The PDK used here is IHP SG13G2 with a modified .lib file: the timing, capacitance and power values were changed, while the .lef, .gds and wire RC files are unchanged. All results below are for the modified .lib, and differ from what the original PDK gives.

===== config.mk =====
export PLATFORM = ihp-sg13g2
export DESIGN_NAME = cache_arbiter
export DESIGN_NICKNAME = d
export VERILOG_FILES = /design/src/rtl/cache_arbiter.sv
export SDC_FILE = /design/constraint.sdc
export NUM_CORES = 1
export LEC_CHECK = 0
export BUFFER_PORTS_ARGS = -buffer_cell sg13g2_buf_2
export CAP_MARGIN = 10
export CORE_MARGIN = 17
export CORE_UTILIZATION = 43
export CTS_BUF_LIST = sg13g2_buf_4
export DETAILED_ROUTE_END_ITERATION = 16
export LIB_FILES = /design/modified/sg13g2_stdcell_typ_1p20V_25C.lib
export PLACE_DENSITY = 0.79
export SLEW_MARGIN = 20
export SYNTH_ARGS = -nofsm -noshare
export SYNTH_HDL_FRONTEND = slang
export SYNTH_SLANG_ARGS = --single-unit

===== constraint.sdc =====
create_clock -name clk_i -period 1.2 [get_ports clk_i]
set_input_delay 0.06 -clock clk_i [delete_from_list [all_inputs] [get_ports clk_i]]
set_output_delay 0.06 -clock clk_i [all_outputs]
set_load 0.01 [all_outputs]

===== src/rtl/cache_arbiter.sv =====
// ---------------------------------------------------------------------------
// cache_arbiter
//
// Shares one cache slave port between NUM_PORTS master ports. An idle
// arbiter picks one valid master and copies its request into a request
// register. It then holds that request on the slave side until the cache
// answers with s_ready_i. Masters are picked by round-robin or by fixed
// priority, where port 0 is highest.
//
// Parameters
//   NUM_PORTS   number of master ports (1..8)
//   ADDR_SIZE   address width
//   WORD_SIZE   data width
//   FIXED_PRIO  0 = round-robin, 1 = fixed priority (port 0 highest)
//
// Ports
//   clk_i, reset_i     clock and asynchronous active-high reset
//   m_addr_i           per-port request address
//   m_wr_data_i        per-port write data
//   m_wr_size_i        per-port write size (cache_access_size_t encoding)
//   m_write_i          per-port write (1) / read (0)
//   m_valid_i          per-port request valid
//   m_rd_data_o        read data, broadcast to every port
//   m_ready_o          per-port completion strobe (granted port only)
//   m_miss_o           per-port miss indication (granted port only)
//   s_addr_o .. s_valid_o    request towards the shared cache
//   s_rd_data_i, s_ready_i, s_miss_i   response from the shared cache
// ---------------------------------------------------------------------------
module cache_arbiter #(
    parameter int NUM_PORTS  = 2,
    parameter int ADDR_SIZE  = 32,
    parameter int WORD_SIZE  = 32,
    parameter int FIXED_PRIO = 0
) (
    input  logic                                  clk_i,
    input  logic                                  reset_i,
    input  logic [NUM_PORTS-1:0][ADDR_SIZE-1:0]   m_addr_i,
    input  logic [NUM_PORTS-1:0][WORD_SIZE-1:0]   m_wr_data_i,
    input  logic [NUM_PORTS-1:0][1:0]             m_wr_size_i,
    input  logic [NUM_PORTS-1:0]                  m_write_i,
    input  logic [NUM_PORTS-1:0]                  m_valid_i,
    output logic [WORD_SIZE-1:0]                  m_rd_data_o,
    output logic [NUM_PORTS-1:0]                  m_ready_o,
    output logic [NUM_PORTS-1:0]                  m_miss_o,
    output logic [ADDR_SIZE-1:0]                  s_addr_o,
    output logic [WORD_SIZE-1:0]                  s_wr_data_o,
    output logic [1:0]                            s_wr_size_o,
    output logic                                  s_write_o,
    output logic                                  s_valid_o,
    input  logic [WORD_SIZE-1:0]                  s_rd_data_i,
    input  logic                                  s_ready_i,
    input  logic                                  s_miss_i
);

    // A single port still needs a 1-bit index so the registers stay legal.
    localparam int IDX_W = (NUM_PORTS > 1) ? $clog2(NUM_PORTS) : 1;

    localparam logic [0:0] IDLE = 1'b0;
    localparam logic [0:0] BUSY = 1'b1;

    logic [0:0]           state;
    logic [IDX_W-1:0]     ptr;
    logic [IDX_W-1:0]     grant;
    logic [ADDR_SIZE-1:0] req_addr;
    logic [WORD_SIZE-1:0] req_wr_data;
    logic [1:0]           req_wr_size;
    logic                 req_write;

    logic [IDX_W-1:0]     sel_idx;
    logic                 sel_found;
    logic [IDX_W-1:0]     cand_idx;
    int                   cand;

    // Search for the first valid port. Round-robin starts at the pointer and
    // wraps. Fixed priority always starts at port 0.
    always_comb begin
        sel_idx   = '0;
        sel_found = 1'b0;
        cand      = 0;
        cand_idx  = '0;
        for (int i = 0; i < NUM_PORTS; i++) begin
            if (FIXED_PRIO != 0) begin
                cand = i;
            end else begin
                cand = (int'(ptr) + i) % NUM_PORTS;
            end
            cand_idx = IDX_W'(cand);
            if (!sel_found && m_valid_i[cand_idx]) begin
                sel_found = 1'b1;
                sel_idx   = cand_idx;
            end
        end
    end

    always_ff @(posedge clk_i or posedge reset_i) begin
        if (reset_i) begin
            state       <= IDLE;
            ptr         <= '0;
            grant       <= '0;
            req_addr    <= '0;
            req_wr_data <= '0;
            req_wr_size <= '0;
            req_write   <= 1'b0;
        end else begin
            case (state)
                IDLE: begin
                    if (sel_found) begin
                        state       <= BUSY;
                        grant       <= sel_idx;
                        req_addr    <= m_addr_i[sel_idx];
                        req_wr_data <= m_wr_data_i[sel_idx];
                        req_wr_size <= m_wr_size_i[sel_idx];
                        req_write   <= m_write_i[sel_idx];
                    end
                end
                BUSY: begin
                    // A miss alone does not end the transaction. Only the
                    // slave's ready does.
                    if (s_ready_i) begin
                        state <= IDLE;
                        if (grant == IDX_W'(NUM_PORTS - 1)) begin
                            ptr <= '0;
                        end else begin
                            ptr <= grant + 1'b1;
                        end
                    end
                end
                default: state <= IDLE;
            endcase
        end
    end

    // The slave side comes only from the request register, so master-side
    // changes cannot reach the cache during BUSY.
    assign s_valid_o   = (state == BUSY);
    assign s_addr_o    = req_addr;
    assign s_wr_data_o = req_wr_data;
    assign s_wr_size_o = req_wr_size;
    assign s_write_o   = req_write;
    assign m_rd_data_o = s_rd_data_i;

    // Only the granted port sees the slave's response, and only during BUSY.
    always_comb begin
        m_ready_o = '0;
        m_miss_o  = '0;
        if (state == BUSY) begin
            m_ready_o[grant] = s_ready_i;
            m_miss_o[grant]  = s_miss_i;
        end
    end

endmodule


===== ihp-sg13g2_excerpts/config.mk =====
# Excerpt of ihp-sg13g2/config.mk
# A value set with ?= is a default, which the design's own settings replace.
export DONT_USE_CELLS += \
sg13g2_lgcp_1 \
sg13g2_sighold \
sg13g2_slgcp_1 \
sg13g2_dfrbp_2
export IO_PLACER_V ?= Metal2
export IO_PLACER_H ?= Metal3
export CORE_MARGIN ?= 17.5
export PLACE_DENSITY ?= 0.65
export MIN_ROUTING_LAYER    ?= Metal2
export MAX_ROUTING_LAYER    ?= Metal5

===== ihp-sg13g2_excerpts/tech.lef =====
# Excerpt of ihp-sg13g2/lef/sg13g2_tech.lef
LAYER Metal2
  TYPE ROUTING ;
  DIRECTION VERTICAL ;
  PITCH 0.48 ;
  WIDTH 0.20 ;
END Metal2
LAYER Metal3
  TYPE ROUTING ;
  DIRECTION HORIZONTAL ;
  PITCH 0.42 ;
  WIDTH 0.20 ;
END Metal3
LAYER Metal4
  TYPE ROUTING ;
  DIRECTION VERTICAL ;
  PITCH 0.48 ;
  WIDTH 0.20 ;
END Metal4
LAYER Metal5
  TYPE ROUTING ;
  DIRECTION HORIZONTAL ;
  PITCH 0.42 ;
  WIDTH 0.20 ;
END Metal5
# Excerpt of ihp-sg13g2/lef/sg13g2_stdcell.lef
SITE CoreSite
  CLASS CORE ;
  SIZE 0.48 BY 3.78 ;
END CoreSite

===== ihp-sg13g2_excerpts/setRC.tcl =====
# Excerpt of ihp-sg13g2/setRC.tcl
# kohm/um and pF/um, for estimates until the routed wires are extracted.
set_layer_rc -layer Metal2 -resistance 2.53519E-03 -capacitance 1.69121E-04
set_layer_rc -layer Metal3 -resistance 1.54329E-03 -capacitance 1.82832E-04
set_layer_rc -layer Metal4 -resistance 6.31424E-04 -capacitance 1.66454E-04
set_layer_rc -layer Metal5 -resistance 6.84051E-04 -capacitance 8.57431E-05
set_wire_rc -signal -resistance 2.07259E-03 -capacitance 1.73072E-04
set_wire_rc -clock -resistance 2.48603E-03 -capacitance 1.44812E-04

===== ihp-sg13g2_excerpts/modified/cells.lib =====
/* Modified .lib (not the original IHP SG13G2 values) */
/* Excerpt of the modified library that the flow read. Cells: for some kinds of gate, the type with
   the most instances after synthesis of run 1. It also covers part of the worst setup path after
   synthesis of run 1. Some of that path's arcs have their delay table, with only the index points
   near the path's slews and loads. Of an arc's conditions, only those that set its delay on the
   path are kept. The other tables are samples, cut to their first index points. Other cells,
   attributes and tables are omitted. */
/* /design/modified/sg13g2_stdcell_typ_1p20V_25C.lib (modified) */
library (sg13g2_stdcell_typ_1p20V_25C) {
  delay_model : table_lookup;
  capacitive_load_unit (1,pf);
  leakage_power_unit : "1pW";
  time_unit : "1ns";
  voltage_unit : "1V";
  nom_voltage : 1.2;
  power_lut_template (POWER_7x7ds1) {
    variable_1 : input_transition_time;
    variable_2 : total_output_net_capacitance;
  }
  lu_table_template (TIMING_DELAY_7x7ds1) {
    variable_1 : input_net_transition;
    variable_2 : total_output_net_capacitance;
  }
  power_lut_template (passive_POWER_7x1ds1) {
    variable_1 : input_transition_time;
  }
  cell (sg13g2_a221oi_1) {
    area : 14.5152;
    cell_leakage_power : 107.342;
    pin (Y) {
      direction : "output";
      function : "!((A1*A2)+(B1*B2)+C1)";
      internal_power () {
        related_pin : "C1";
        rise_power (POWER_7x7ds1) {
          index_1 ("0.0186, 0.0966");
          index_2 ("0.001, 0.0234");
          values ( \
            "0.00462877, 0.00501686", \
            "0.0044508, 0.00472003" \
          );
        }
      }
    }
    pin (A1) {
      direction : "input";
      capacitance : 0.00234357;
    }
    pin (A2) {
      direction : "input";
      capacitance : 0.00237195;
    }
    pin (B1) {
      direction : "input";
      capacitance : 0.00231038;
    }
    pin (B2) {
      direction : "input";
      capacitance : 0.00238627;
    }
    pin (C1) {
      direction : "input";
      capacitance : 0.00225616;
    }
  }
  cell (sg13g2_a22oi_1) {
    area : 10.8486;
    pin (Y) {
      direction : "output";
      function : "!((A1*A2)+(B1*B2))";
      timing () {
        related_pin : "A2";
        timing_sense : negative_unate;
        timing_type : combinational;
        when : "(A1 * B1)";
        cell_fall (TIMING_DELAY_7x7ds1) {
          index_1 ("0.0186, 0.0966, 0.174");
          index_2 ("0.001, 0.0234");
          values ( \
            "0.0522529, 0.15482", \
            "0.0848568, 0.195139", \
            "0.107038, 0.230412" \
          );
        }
      }
    }
    pin (A1) {
      direction : "input";
      capacitance : 0.00245185;
    }
    pin (A2) {
      direction : "input";
      capacitance : 0.0024456;
    }
    pin (B1) {
      direction : "input";
      capacitance : 0.00239992;
    }
    pin (B2) {
      direction : "input";
      capacitance : 0.00238216;
    }
  }
  cell (sg13g2_and2_1) {
    area : 9.072;
    cell_leakage_power : 89.4465;
    pin (X) {
      direction : "output";
      function : "(A*B)";
      timing () {
        related_pin : "A";
        timing_sense : positive_unate;
        timing_type : combinational;
        cell_rise (TIMING_DELAY_7x7ds1) {
          index_1 ("0.0186, 0.0966");
          index_2 ("0.001, 0.0234");
          values ( \
            "0.0676235, 0.137784", \
            "0.100457, 0.17161" \
          );
        }
      }
    }
    pin (A) {
      direction : "input";
      capacitance : 0.0030765;
    }
    pin (B) {
      direction : "input";
      capacitance : 0.00306871;
    }
  }
  cell (sg13g2_buf_1) {
    area : 7.2576;
    cell_leakage_power : 79.4282;
    pin (X) {
      direction : "output";
      function : "A";
    }
    pin (A) {
      direction : "input";
      capacitance : 0.00215022;
    }
  }
  cell (sg13g2_buf_4) {
    area : 14.5152;
    pin (X) {
      direction : "output";
      function : "A";
      timing () {
        related_pin : "A";
        timing_sense : positive_unate;
        timing_type : combinational;
        cell_rise (TIMING_DELAY_7x7ds1) {
          index_1 ("0.0186, 0.0966");
          index_2 ("0.001, 0.0936, 0.156");
          values ( \
            "0.0609419, 0.125966, 0.163825", \
            "0.0968033, 0.162844, 0.200506" \
          );
        }
      }
    }
    pin (A) {
      direction : "input";
      capacitance : 0.00351704;
    }
  }
  cell (sg13g2_dfrbpq_1) {
    area : 48.9888;
    cell_leakage_power : 372.677;
    pin (Q) {
      direction : "output";
      function : "IQ";
      timing () {
        related_pin : "CLK";
        timing_sense : non_unate;
        timing_type : rising_edge;
        cell_rise (TIMING_DELAY_7x7ds1) {
          index_1 ("0.0186, 0.0966");
          index_2 ("0.001, 0.0234");
          values ( \
            "0.142244, 0.201616", \
            "0.176434, 0.236329" \
          );
        }
      }
    }
    pin (CLK) {
      direction : "input";
      capacitance : 0.00265889;
      internal_power () {
        rise_power (passive_POWER_7x1ds1) {
          index_1 ("0.0186, 0.0966");
          values ( \
            "0.00994212, 0.00959445" \
          );
        }
      }
    }
    pin (D) {
      direction : "input";
      capacitance : 0.00136284;
    }
    pin (RESET_B) {
      direction : "input";
      capacitance : 0.00488319;
    }
    ff (IQ,IQN) {
      clear : "RESET_B'";
      clocked_on : "CLK";
      next_state : "D";
    }
  }
  cell (sg13g2_inv_1) {
    area : 5.4432;
    cell_leakage_power : 40.9521;
    pin (Y) {
      direction : "output";
      function : "!(A)";
    }
    pin (A) {
      direction : "input";
      capacitance : 0.00266673;
    }
  }
  cell (sg13g2_inv_2) {
    area : 7.2576;
    pin (Y) {
      direction : "output";
      function : "!(A)";
      timing () {
        related_pin : "A";
        timing_sense : negative_unate;
        timing_type : combinational;
        cell_fall (TIMING_DELAY_7x7ds1) {
          index_1 ("0.0186, 0.0966, 0.174");
          index_2 ("0.001, 0.0468");
          values ( \
            "0.0155725, 0.0645002", \
            "0.0307963, 0.105524", \
            "0.038666, 0.136071" \
          );
        }
      }
    }
    pin (A) {
      direction : "input";
      capacitance : 0.00527764;
    }
  }
  cell (sg13g2_nand2b_1) {
    area : 9.072;
    cell_leakage_power : 88.7464;
    pin (Y) {
      direction : "output";
      function : "!(!A_N*B)";
      timing () {
        related_pin : "A_N";
        timing_sense : positive_unate;
        timing_type : combinational;
        cell_rise (TIMING_DELAY_7x7ds1) {
          index_1 ("0.0186, 0.0966, 0.174");
          index_2 ("0.001, 0.0234, 0.039");
          values ( \
            "0.0328166, 0.0740647, 0.101483", \
            "0.0538279, 0.0954356, 0.122972", \
            "0.0670793, 0.109067, 0.13656" \
          );
        }
      }
    }
    pin (A_N) {
      direction : "input";
      capacitance : 0.0024664;
    }
    pin (B) {
      direction : "input";
      capacitance : 0.00332791;
    }
  }
  cell (sg13g2_nor3_1) {
    area : 9.072;
    cell_leakage_power : 87.4774;
    pin (Y) {
      direction : "output";
      function : "!(A+B+C)";
      timing () {
        related_pin : "A";
        timing_sense : negative_unate;
        timing_type : combinational;
        cell_rise (TIMING_DELAY_7x7ds1) {
          index_1 ("0.0186, 0.0966, 0.174");
          index_2 ("0.001, 0.0234, 0.039");
          values ( \
            "0.0522013, 0.187409, 0.280257", \
            "0.0695912, 0.206029, 0.299167", \
            "0.0801523, 0.220784, 0.314068" \
          );
        }
      }
    }
    pin (A) {
      direction : "input";
      capacitance : 0.00352285;
    }
    pin (B) {
      direction : "input";
      capacitance : 0.00353604;
    }
    pin (C) {
      direction : "input";
      capacitance : 0.00339155;
    }
  }
  cell (sg13g2_o21ai_1) {
    area : 9.072;
    cell_leakage_power : 96.2464;
    pin (Y) {
      direction : "output";
      function : "!((A1+A2)*B1)";
      timing () {
        related_pin : "B1";
        timing_sense : negative_unate;
        timing_type : combinational;
        when : "(!A1 * A2)";
        cell_rise (TIMING_DELAY_7x7ds1) {
          index_1 ("0.0186, 0.0966, 0.174");
          index_2 ("0.001, 0.0234, 0.039");
          values ( \
            "0.0196585, 0.0778973, 0.117113", \
            "0.037494, 0.110442, 0.150511", \
            "0.0468842, 0.137588, 0.180938" \
          );
        }
      }
      internal_power () {
        related_pin : "B1";
        rise_power (POWER_7x7ds1) {
          index_1 ("0.0186, 0.0966");
          index_2 ("0.001, 0.0234");
          values ( \
            "0.00239933, 0.00312693", \
            "0.00218205, 0.00279254" \
          );
        }
      }
    }
    pin (A1) {
      direction : "input";
      capacitance : 0.00367499;
    }
    pin (A2) {
      direction : "input";
      capacitance : 0.00364125;
    }
    pin (B1) {
      direction : "input";
      capacitance : 0.0034985;
    }
  }
}

# results with the modified .lib
# Word level (Yosys, flattened, before mapping)

Index checks and enable logic that the tools add are counted.

Bitwise gates (word level): 3
Mux-type cells: 24
Reduce and logical (&&, ||, !) cells: 5
$lt $le $gt $ge: 5
Add/sub/neg operators: 2

Operators with widths:

| kind                  | number |
|---|---|
| $mux W32              | 4 |
| $mux W1               | 14 |
| $lt A1 B2 Y1 const B  | 4 |
| $mux W2               | 4 |
| $and A2 B2 Y2         | 2 |
| $reduce_and A2 Y1     | 2 |
| $add A1 B1 Y1 const B | 2 |
| $logic_and A1 B1 Y1   | 2 |
| $pmux W1 S2           | 1 |
| $demux W1 S1          | 1 |
| $ge A1 B1 Y1 const B  | 1 |
| $logic_not A1 Y1      | 1 |
| $not A1 Y1            | 1 |

Flip-flop bits (word level): 70
Output and inout bits: 104
Input port bits: 172
Word-level logic and storage cells: 46

# Longest topological paths before layout

Gate-level depths: netlist of run 1.

Depth after elaboration: 8
Gate-level depth with buffers: 7
Depth with buffers taken out: 3

# Least setup slack after synthesis of run 1

Ideal clock, no wire load.

Path kind: register to register
Start: reg state (netlist: s_valid_o)
End: reg req_addr[24] (netlist: s_addr_o[24])
Required time: 1.080 ns
Stages on the path, launching flop included: 8
Setup slack: 0.471 ns
Arrival: 0.609 ns
Buffers on the path: 4
Setup time: 0.120 ns
Period minus slack after synthesis: 0.729 ns
Cells stage by stage: dfrbpq_1 > buf_8 > inv_2 > o21ai_1 > buf_4 > buf_8 > buf_4 > a22oi_1

Longest elaborated chain between the ends: 2

RTL lines:

| item                        | RTL line | RTL |
|---|---|---|
| start: declaration          | 61       | `logic [0:0] state;` |
| start signal: assignment    | 97       | `state <= IDLE;` |
| start signal: assignment    | 108      | `state <= BUSY;` |
| start signal: assignment    | 120      | `state <= IDLE;` |
| $not A1 Y1 (no line)        | --       |  |
| $reduce_and A2 Y1 (no line) | --       |  |
| end signal: assignment      | 110      | `req_addr <= m_addr_i[sel_idx];` |
| end: declaration            | 64       | `logic [ADDR_SIZE-1:0] req_addr;` |

Every way passes these cells.
A chain may end at the register's enable or synchronous reset.

# Worst setup path after layout of run 1

Start: reg state (netlist: s_valid_o)
End: out m_miss_o[1]

Longest elaborated chain between the ends: 1

RTL lines:

| item             | RTL line | RTL |
|---|---|---|
| $mux W2          | 146      | `if (state == BUSY) begin` |
| end: declaration | 44       | `output logic [NUM_PORTS-1:0] m_miss_o,` |

Every way passes these cells.

# Use of the excerpt's cells after synthesis of run 1

Instances and area:

| cell type       | number | area of all instances (um2) |
|---|---|---|
| dfrbpq_1        | 70     | 3429.2 |
| o21ai_1         | 69     | 626.0 |
| inv_1           | 69     | 375.6 |
| a221oi_1        | 67     | 972.5 |
| a22oi_1         | 67     | 726.9 |
| and2_1          | 67     | 607.8 |
| buf_1           | 42     | 304.8 |
| buf_4           | 12     | 174.2 |
| inv_2           | 3      | 21.8 |
| nor3_1          | 2      | 18.1 |
| nand2b_1        | 1      | 9.1 |
| other types (8) | 47     | 945.3 |
| all cells       | 516    | 8211.3 |

# Worst setup path after synthesis of run 1, arc by arc

Ideal clock, no wire load.

Path kind: register to register
Clock arrival at the launching flip-flop: 0.0000 ns

Arc by arc:

| cell type | arc    | transitions | slew at the input (ns) | load (pF) | cell delay (ns) | arrival at the output (ns) |
|---|---|---|---|---|---|---|
| dfrbpq_1  | CLK->Q | rise->rise  | 0.0000                 | 0.0183    | 0.1798          | 0.1798 |
| buf_8     | A->X   | rise->rise  | 0.0759                 | 0.0240    | 0.0798          | 0.2596 |
| inv_2     | A->Y   | rise->fall  | 0.0241                 | 0.0104    | 0.0270          | 0.2866 |
| o21ai_1   | B1->Y  | fall->rise  | 0.0205                 | 0.0037    | 0.0271          | 0.3137 |
| buf_4     | A->X   | rise->rise  | 0.0547                 | 0.0209    | 0.0916          | 0.4053 |
| buf_8     | A->X   | rise->rise  | 0.0339                 | 0.0258    | 0.0628          | 0.4681 |
| buf_4     | A->X   | rise->rise  | 0.0232                 | 0.0249    | 0.0798          | 0.5480 |
| a22oi_1   | A2->Y  | rise->fall  | 0.0361                 | 0.0014    | 0.0613          | 0.6092 |

Arrival: 0.6092 ns
Required time: 1.0804 ns
Setup slack: 0.4712 ns

# results with the modified .lib
==> results of run 1 <==
==> cell type report <==
| cell class | instances | share of cell area [%] |
|---|---|---|
| flip-flops and latches | 70 | 30.6 |
| inverters | 72 | 3.57 |
| repair buffers | 397 | 36.0 |
| clock buffers | 17 | 2.20 |
| clock inverters | 10 | 0.486 |
| multi-input cells | 280 | 27.1 |
==> worst register-to-register path, stage by stage (launching register included) <==
cell	delay (ns)
dfrbpq_1	0.23
inv_2	0.06
o21ai_1	0.04
buf_1	0.14
buf_1	0.12
buf_1	0.15
a22oi_1	0.12
==> power by group <==
group / total [uW] / switching, uW / internal (uW)
registers: 4310 / 357 / 3950
clock network: 1170 / 568 / 600
logic: 3150 / 1520 / 1630
==> cells in the mapped netlist <==
cell      instances
a21o_1            2
a221oi_1         67
a22oi_1          67
and2_1           67
and3_1            2
buf_1            42
buf_16            6
buf_2            14
buf_4            12
buf_8            20
dfrbpq_1         70
inv_1            69
inv_2             3
nand2_1           1
nand2b_1          1
nor2_1            1
nor2b_1           1
nor3_1            2
o21ai_1          69
==> worst max-delay path by stage <==
stage | endpoint | slack (ns) | startpoint
2_1_floorplan | grant | 0.44 | reset_i
3_3_place_gp | s_wr_data_o[8] | 0.30 | ptr
3_5_place_dp | s_wr_size_o[0] | 0.24 | ptr
4_1_cts | m_miss_o[1] | 0.15 | s_valid_o
5_1_grt | m_miss_o[1] | 0.07 | s_valid_o
6_report | m_miss_o[1] | 0.16 | s_valid_o
==> routing by layer <==
| layer | global-route usage, % | up-vias | share of wire [%] |
|---|---|---|---|
| Metal5 | 0 | - | 0 |
| Metal4 | 0.385 | 0 | 6.0 |
| Metal3 | 15.4 | 256 | 43 |
| Metal2 | 27.8 | 2436 | 51 |
| Metal1 | - | 2523 | - |
==> cell usage in the layout (no fill, tap or decap), types with 5 or more instances in the layout <==
cell type / count
a221oi_1: 67
a22oi_1: 67
dlygate4sd3_1: 68
and2_1: 67
buf_4: 23
buf_2: 223
dfrbpq_1: 70
buf_8: 5
buf_1: 95
o21ai_1: 69
inv_1: 78
==> stage by stage <==
| step | power, uW | utilization [%] | area (sq um) | hold WS [ns] | cells |
|---|---|---|---|---|---|
| after floorplan | 5980 | - | 8220 | 0.125 | 516 |
| after global routing | 9100 | 59.7 | 11200 | 0.0447 | 846 |
| after detailed placement | 7300 | 52.2 | 9780 | 0.120 | 751 |
| after CTS | 8640 | 59.7 | 11200 | 0.0588 | 846 |
| final | 8630 | 59.7 | 11200 | 0.0650 | 846 |
| after global placement | 7200 | 52.2 | 9780 | 0.120 | 751 |
==> kinds of logic (layout without fill, tap and decap cells) <==
kind of cell,Yosys count,count (layout),synth area share (%)
buffers and inverters,166,496,21.3
and+or+nand+nor,75,75,8.33
AOI/OAI and AO/OA,205,205,28.6
DFF,70,70,41.8
==> registers in the layout, indices dropped and copies added, names as in the netlist <==
name,cells
s_write_o,1
s_wr_data_o,32
s_wr_size_o,2
s_valid_o,1
s_addr_o,32
grant,1
ptr,1
==> results.md, run 1 <==
* Status: finished, violations left
* Slew @ Worst Pin at 0.242 ns
* Crit-path cells: buf_1 > buf_1 > and3_1 > buf_2
* Hold_buf cts at 68
* Synth top area cells: dfrbpq_1 (42%), a221oi_1 (12%), a22oi_1 (8.9%)
* Core footprint at 18,700 sq um
* Die area at 29,700 sq um
* CP peak stage delay at 0.23 ns
* Setup ws final at 0.156 ns
* Sequential area share after synthesis at 41.8%
* # DRC at 0
* Ant. Diodes at 0
* Layout Skew at 0.00381 ns
* PD cells at 771 nW/um^2
* Slew Limit Fails at 0
* Syn Std Cell Area at 8210 sq um
* CP Launch Type: flop
* Clock transition at the registers of the reported paths at 0.04 ns
* Syn nets at 688
* Register bit total from synthesis at 70
* Worst reg-to-reg setup slack at 0.22 ns
* R2R Path Start: s_valid_o
* Clock sinks at 70
* Syn Area/Cell at 15.9 sq um
* Synth unique cells at 19
* Synth top area share at 41.8%
* Die X at 172 microns
* CP top delay family: buffers and inverters
* # setup viols final at 0
* CP Capture Type: output port
* Nets at 1,010
* H-tree level count at 4
* CP Data Arrival Time at 0.98 ns
* First-pass iteration count of the detailed router at 5
* Maximum VDD drop at 0.00919 V
* Initial Util at 43.8%
* Clock period minus worst slack at 1.04 ns
* Number of CTS-inserted buffers at 17
* Detailed placer's ending HPWL at 18,200 microns
* Fin crit share at 87.0%
* FF-to-FF End: s_wr_data_o[4]
* I/O pin count at 276
* Hold Crit Class: in2async
* RSZ-0062 raised after global routing: no
* Vias/cell at 6.16
* Failing checks: fanout limit
* Max-fanout violation count at 1
* Gate Count Post-Synth at 516
* Worst R2R Path Depth at 6
* Root Driver: buf_4
* Post_cts resized at 0
* Post-route ant nets at 0
* CTS tree: built
* # Taps at 0
* Via count at 5,215
* Max clock buf depth at 2
* Req. time, crit path at 1.14 ns
* Pre-CTS setup slack at 0.242 ns
* Critical Path Stages at 4
* Crit path max fanout at 8
* Die Y at 172 microns
* Most common cell on crit path: buf_1
* WP buf/inv at 3
* Initial antenna violation count at 0
* Post-CTS setup buffers at 0
* Multi-input logic area at 3040 sq um
* CP max stage cell: dfrbpq_1
* Hold Vio Cnt, Final at 0
* Worst-skew pair later-pin latency at 0.24 ns
* Slew HR at 90.3%
* First-pass GRT wire length at 35,400 microns
* Fill count at 959
* Final Wtd Congestion at 0.560
* Vias in the first global route at 5,105
* Row cnt at 36
* DR WL Metal3 at 10,100 microns
* Wire length on Metal4 at 1420 microns
* Maxcap violations at 0
* FF/Latch Area at 3430 sq um
* I/O Buffers at 211
* Starting DRT DRC Count at 437
* Metal2 WL at 12,200 microns
* Average wire per standard cell at 28.1 microns
* YS warnings at 1
* All-Layer GR Usage at 10.5%
* Setup Crit Path Kind: reg2out
* GRT overflow at 0
* Maximum clock frequency at 958 MHz
* Area grow syn2layout at 36.3%
* Synth area leader: dfrbpq_1
* DRT Wirelength at 23,800 microns
* Leakage power at 0.415 uW
* Share of cells above drive strength 1 at 30.1%
* Largest net degree at the start of global routing at 17
* Setup TNS at 0 ns
(Power assumes the default switching activity.)
==> run 2: changes to the inputs <==
Settings changed: CELL_PAD_IN_SITES_DETAIL_PLACEMENT from default to 0, CELL_PAD_IN_SITES_GLOBAL_PLACEMENT from default to 2, CORE_UTILIZATION 43 to 25, PLACE_DENSITY 0.79 to default, PLACE_DENSITY_LB_ADDON from default to 0.1.
# results with the modified .lib
==> results.md, run 2 (same netlist as run 1, synthesis figures left out) <==
* Post-route ant nets at 0
* Worst-skew pair later-pin latency at 0.25 ns
* Hold Vio Cnt, Final at 0
* CP top delay family: buffers and inverters
* Slew Limit Fails at 0
* Clock period minus worst slack at 1.00 ns
* Root Driver: buf_4
* Max-fanout violation count at 1
* Maximum clock frequency at 1000 MHz
* Crit-path cells: buf_1 > buf_1 > buf_1 > a221oi_1 > a22oi_1
* Vias/cell at 5.79
* Share of cells above drive strength 1 at 30.5%
* Req. time, crit path at 1.32 ns
* Starting DRT DRC Count at 243
* Die area at 46,300 sq um
* Die X at 215 microns
* Layout Skew at 0.00456 ns
* Worst R2R Path Depth at 5
* CP max stage cell: dfrbpq_1
* Clock sinks at 70
* First-pass iteration count of the detailed router at 7
* Average wire per standard cell at 31.2 microns
* Cell Count, Final, Fillers Out at 846
* CP Data Arrival Time at 1.12 ns
* All-Layer GR Usage at 7.42%
* Most frequent cells in the layout: buf_2 (229), buf_1 (92), inv_1 (78), dfrbpq_1 (70), o21ai_1 (69)
* CTS tree: built
* Fin crit share at 83.3%
* First-pass GRT wire length at 38,200 microns
* I/O Buffers at 211
* WP buf/inv at 3
* H-tree level count at 4
* Critical Path Stages at 5
* Failing checks: fanout limit
* Vias in the first global route at 5,451
* Most common cell on crit path: buf_1
* Post-route cell area at 11,200 sq um
* PD cells at 770 nW/um^2
* Row cnt at 47
* Leakage power at 1.01 uW
* Maximum VDD drop at 0.0105 V
* Setup TNS at 0 ns
* # DRC at 0
* Maxcap violations at 0
* Hold Crit Class: in2async
* Final Wtd Congestion at 0.559
* # Taps at 0
* Status: finished, violations left
* Most common cell after layout, fill and taps aside: buf_2
* Slew HR at 91.2%
* Max clock buf depth at 2
* Die Y at 215 microns
* Core footprint at 32,100 sq um
* Slew @ Worst Pin at 0.221 ns
* CP Capture Type: flop
* CP Launch Type: flop
* I/O pin count at 276
* Area grow syn2layout at 36.1%
* Post-placement cell count at 751
* Crit path max fanout at 8
* GRT overflow at 0
* DRT Wirelength at 26,400 microns
* Hold Slack at 0.0487 ns
* Setup Crit Path Kind: reg2reg
* Largest net degree at the start of global routing at 17
* Clock transition at the registers of the reported paths at 0.04 ns
* Cell area after placement at 9760 sq um
* Via count at 4,898
* Nets at 1,010
* CP peak stage delay at 0.23 ns
* # setup viols final at 0
* Initial antenna violation count at 0
* Number of CTS-inserted buffers at 17
* RSZ-0062 raised after global routing: no
* Detailed placer's ending HPWL at 21,800 microns
* Ant. Diodes at 0
* Initial Util at 25.5%
run 2: through the flow:
step / total power (uW) / util, % / setup slack [ns]
after global routing: 9160 / 34.8 / 0.103
after CTS: 8720 / 34.8 / 0.173
final: 8600 / 34.8 / 0.200
after detailed placement: 7330 / 30.4 / 0.182
after global placement: 7330 / 30.4 / 0.239
after floorplan: 5980 / - / 0.437
run 2: where the power goes:
group          internal (uW)  switching, uW
Sequential              3950            361
Combinational           1570           1510
Clock                    601            601
run 2: routing by layer:
| layer | vias up | part of all wire, % | GRT usage [%] | routed length (microns) |
|---|---|---|---|---|
| Metal1 | 2533 | - | - | - |
| Metal2 | 2284 | 52 | 17.5 | 13800 |
| Metal3 | 81 | 46 | 12.6 | 12200 |
| Metal4 | 0 | 1.6 | 0.0571 | 425 |
| Metal5 | - | 0 | 0 | 0 |
run 2: layout make-up:
type | count | area, sq um
clock inverters | 10 | 54.4
repair buffers | 397 | 4010
flip-flops and latches | 70 | 3430
inverters | 72 | 399
fillers | 2209 | 21000
multi-input cells | 280 | 3040
clock buffers | 17 | 247
run 2: path summary, 6_finish.rpt:
path	startpoint	end	slack, ns
max	s_valid_o	s_addr_o[29]	0.20
min	reset_i	s_addr_o[24]	0.05
max reg2reg	s_valid_o	s_addr_o[29]	0.20
min reg2reg	s_wr_data_o[23]	s_wr_data_o[23]	0.27
max in group asynchronous	reset_i	s_wr_data_o[20]	0.73
min in group clk_i	m_valid_i[0]	s_valid_o	0.11
run 2: repair_timing:
item	CTS	global route
hold endpoints to repair	68	0
setup buffers	0	0
resized for setup	0	0
hold buffers	68	0
==> run 3: changes to the inputs <==
Settings changed: ABC_AREA from default to 1, CORE_UTILIZATION 25 to 23.
Clock period 1.2 ns to 0.9 ns, I/O delays scaled along.
# results with the modified .lib
==> results.md, run 3 <==
* Status: finished, violations left
* Failing checks: fanout limit
* Die area at 46,600 sq um
* Crit-path cells: buf_2 > inv_1 > nor3_1 > buf_2
* Initial antenna violation count at 0
* Gate power share at 36.5%
* Layout Skew at 0.00392 ns
* Main synth FF type: dfrbpq_1
* Synth unique cells at 15
* First-pass GRT wire length at 35,700 microns
* Worst R2R Path Depth at 7
* Hold Vio Cnt, Final at 0
* CP Launch Point: s_valid_o
* I/O Buffers at 211
* DRT Wirelength at 24,100 microns
* Area grow syn2layout at 58.2%
* Post-CTS setup buffers at 0
* CTS tree: built
* Wire length on Metal4 at 356 microns
* FF-to-FF End: s_addr_o[1]
* Setup Crit Path Kind: reg2out
* Worst reg-to-reg setup slack at 0.1 ns
* Initial Util at 23.6%
* Syn Area/Cell at 12.2 sq um
* RSZ-0062 raised after global routing: no
* Number of CTS-inserted buffers at 17
* Synth area leader: dfrbpq_1
* Core footprint at 32,200 sq um
* Gate Count Post-Synth at 626
* Hold Slack at 0.0146 ns
* Die X at 216 microns
* Largest net degree at the start of global routing at 17
* R2R Path Start: ptr
* Vias/cell at 4.78
* # setup viols final at 0
* Vias in the first global route at 5,301
* Worst-skew pair later-pin latency at 0.24 ns
* CP Launch Type: flop
* Starting DRT DRC Count at 170
* Most frequent cells in the layout: buf_2 (230), nand2_1 (203), inv_1 (148), nand3_1 (134), dlygate4sd3_1 (128)
* Max clock buf depth at 2
* Slew @ Worst Pin at 0.186 ns
* Fin crit share at 89.1%
* Crit path max fanout at 4
* Hold depth at 5
* FF/Latch Area at 3430 sq um
* Net Sw Power at 3240 uW
* Share of cells above drive strength 1 at 26.5%
* Flop pwr share at 50.2%
* # DRC at 0
* Detailed placer's ending HPWL at 19,200 microns
* Maximum clock frequency at 1250 MHz
* Final Wtd Congestion at 0.522
* Clock Power Share at 13.2%
* WP buf/inv at 3
* Maximum VDD drop at 0.0155 V
* Sequential area share after synthesis at 45.1%
* DR WL Metal3 at 10,600 microns
* Register bit total from synthesis at 70
* Top Layer Used: Metal4
* H-tree level count at 4
* Clock transition at the registers of the reported paths at 0.03 ns
* Die Y at 216 microns
* Post-route cell area at 12,000 sq um
* Fill count at 2,179
* Cell area after placement at 9640 sq um
* Synth top area share at 45.1%
* Metal2 WL at 13,100 microns
* Int Pwr at 8410 uW
* Clock sinks at 70
* Average wire per standard cell at 24.2 microns
* Setup TNS at 0 ns
* Leakage power at 0.982 uW
* Sw Ratio at 27.8%
* CP peak stage delay at 0.18 ns
* Via count at 4,774
* Cell with the most instances after synthesis: nand2_1
* Post-layout util at 37.3%
* Req. time, crit path at 0.85 ns
* Max-fanout violation count at 1
* CP Capture Type: output port
* Slew Limit Fails at 0
* Hold Crit Class: in2reg
* Min-Delay Endpoint: s_wr_data_o[5]
* Setup ws final at 0.0984 ns
* # Taps at 0
* Pre-CTS setup slack at 0.0382 ns
* Top cells by count, synth: nand2_1 (203), inv_1 (139), nand3_1 (134)
* First-pass iteration count of the detailed router at 4
* Nets at 1,162
* Row cnt at 47
* Clock period minus worst slack at 0.802 ns
* Syn nets at 798
* Slew HR at 92.6%
* Most common cell on crit path: buf_2
* Post-route ant nets at 0
* PD cells at 968 nW/um^2
* Multi-input logic area at 2790 sq um
* Synth top area cells: dfrbpq_1 (45%), nand2_1 (19%), nand3_1 (16%)
* CP Data Arrival Time at 0.76 ns
* GRT overflow at 0
* I/O pin count at 276
* Root Driver: buf_4
* CP top delay family: buffers and inverters
* CP max stage cell: dfrbpq_1
* YS warnings at 1
* Syn Std Cell Area at 7610 sq um
* Ant. Diodes at 0
* Most common cell after layout, fill and taps aside: buf_2
* Maxcap violations at 0
* Worst Hold Launch: m_wr_data_i[37]
* All-Layer GR Usage at 6.81%
-- run 3: cell types whose count changed after synthesis, moves of 10 or more --
cell	change
nand2_1	+202
nand3_1	+134
inv_1	+70
a221oi_1	-67
a22oi_1	-67
and2_1	-67
o21ai_1	-67
buf_8	-15
buf_4	-10
-- run 3: worst max path at each step --
stage / to / slack [ns] / cells after the start
after floorplan: grant / 0.15 / 1
after global placement: s_wr_data_o[0] / 0.01 / 8
after detailed placement: s_wr_data_o[5] / 0.04 / 8
after CTS: m_miss_o[1] / 0.03 / 4
after global routing: m_miss_o[1] / 0.008 / 4
final: m_miss_o[1] / 0.1 / 4
-- run 3: worst min-delay path, stage by stage --
cell and delay [ns]:
buf_2 0.05, inv_1 0.03, nand3_1 0.05, nand3_1 0.03, nand2_1 0.02
-- run 3: cell type report --
type | count | area share, %
Clock inverter | 10 | 0.452
Timing Repair Buffer | 413 | 39.4
Inverter | 140 | 6.39
Sequential cell | 70 | 28.5
Multi-Input combinational cell | 348 | 23.2
Clock buffer | 17 | 2.05
-- run 3: repair_timing --
item	in CTS	in global routing
resized for setup	0	1
endpoints found under the setup margin	0	3
endpoints found under the hold margin	69	3
hold buffers	125	3
-- run 3: logic make-up (layout without fill, tap and decap cells) --
logic type / Yosys count / count (layout) / synth area share [%]
and+or+nand+nor: 345 / 345 / 36.3
buffers and inverters: 208 / 580 / 18.3
AOI/OAI and AO/OA: 3 / 3 / 0.358
DFF: 70 / 70 / 45.1
-- run 3: routing by layer --
metal,track usage [%],vias to the layer above
Metal2,16.9,2104
Metal4,0.0760,0
Metal3,10.9,44
Metal1,-,2626
Metal5,0,-
-- run 3: metrics by stage --
stage	cells	total power, uW
6_report	998	11700
2_1_floorplan	626	7800
4_1_cts	995	11900
3_3_place_gp	843	9910
3_5_place_dp	843	9910
5_1_grt	998	12500
-- run 3: power by group through the flow --
stage / combinational [uW] / clock, uW / sequential [uW]
after global routing: 4730 / 1750 / 5980
after CTS: 4360 / 1630 / 5890
after global placement: 3980 / 0 / 5930
after detailed placement: 4000 / 0 / 5900
after floorplan: 1790 / 0 / 6010
final: 4260 / 1540 / 5850
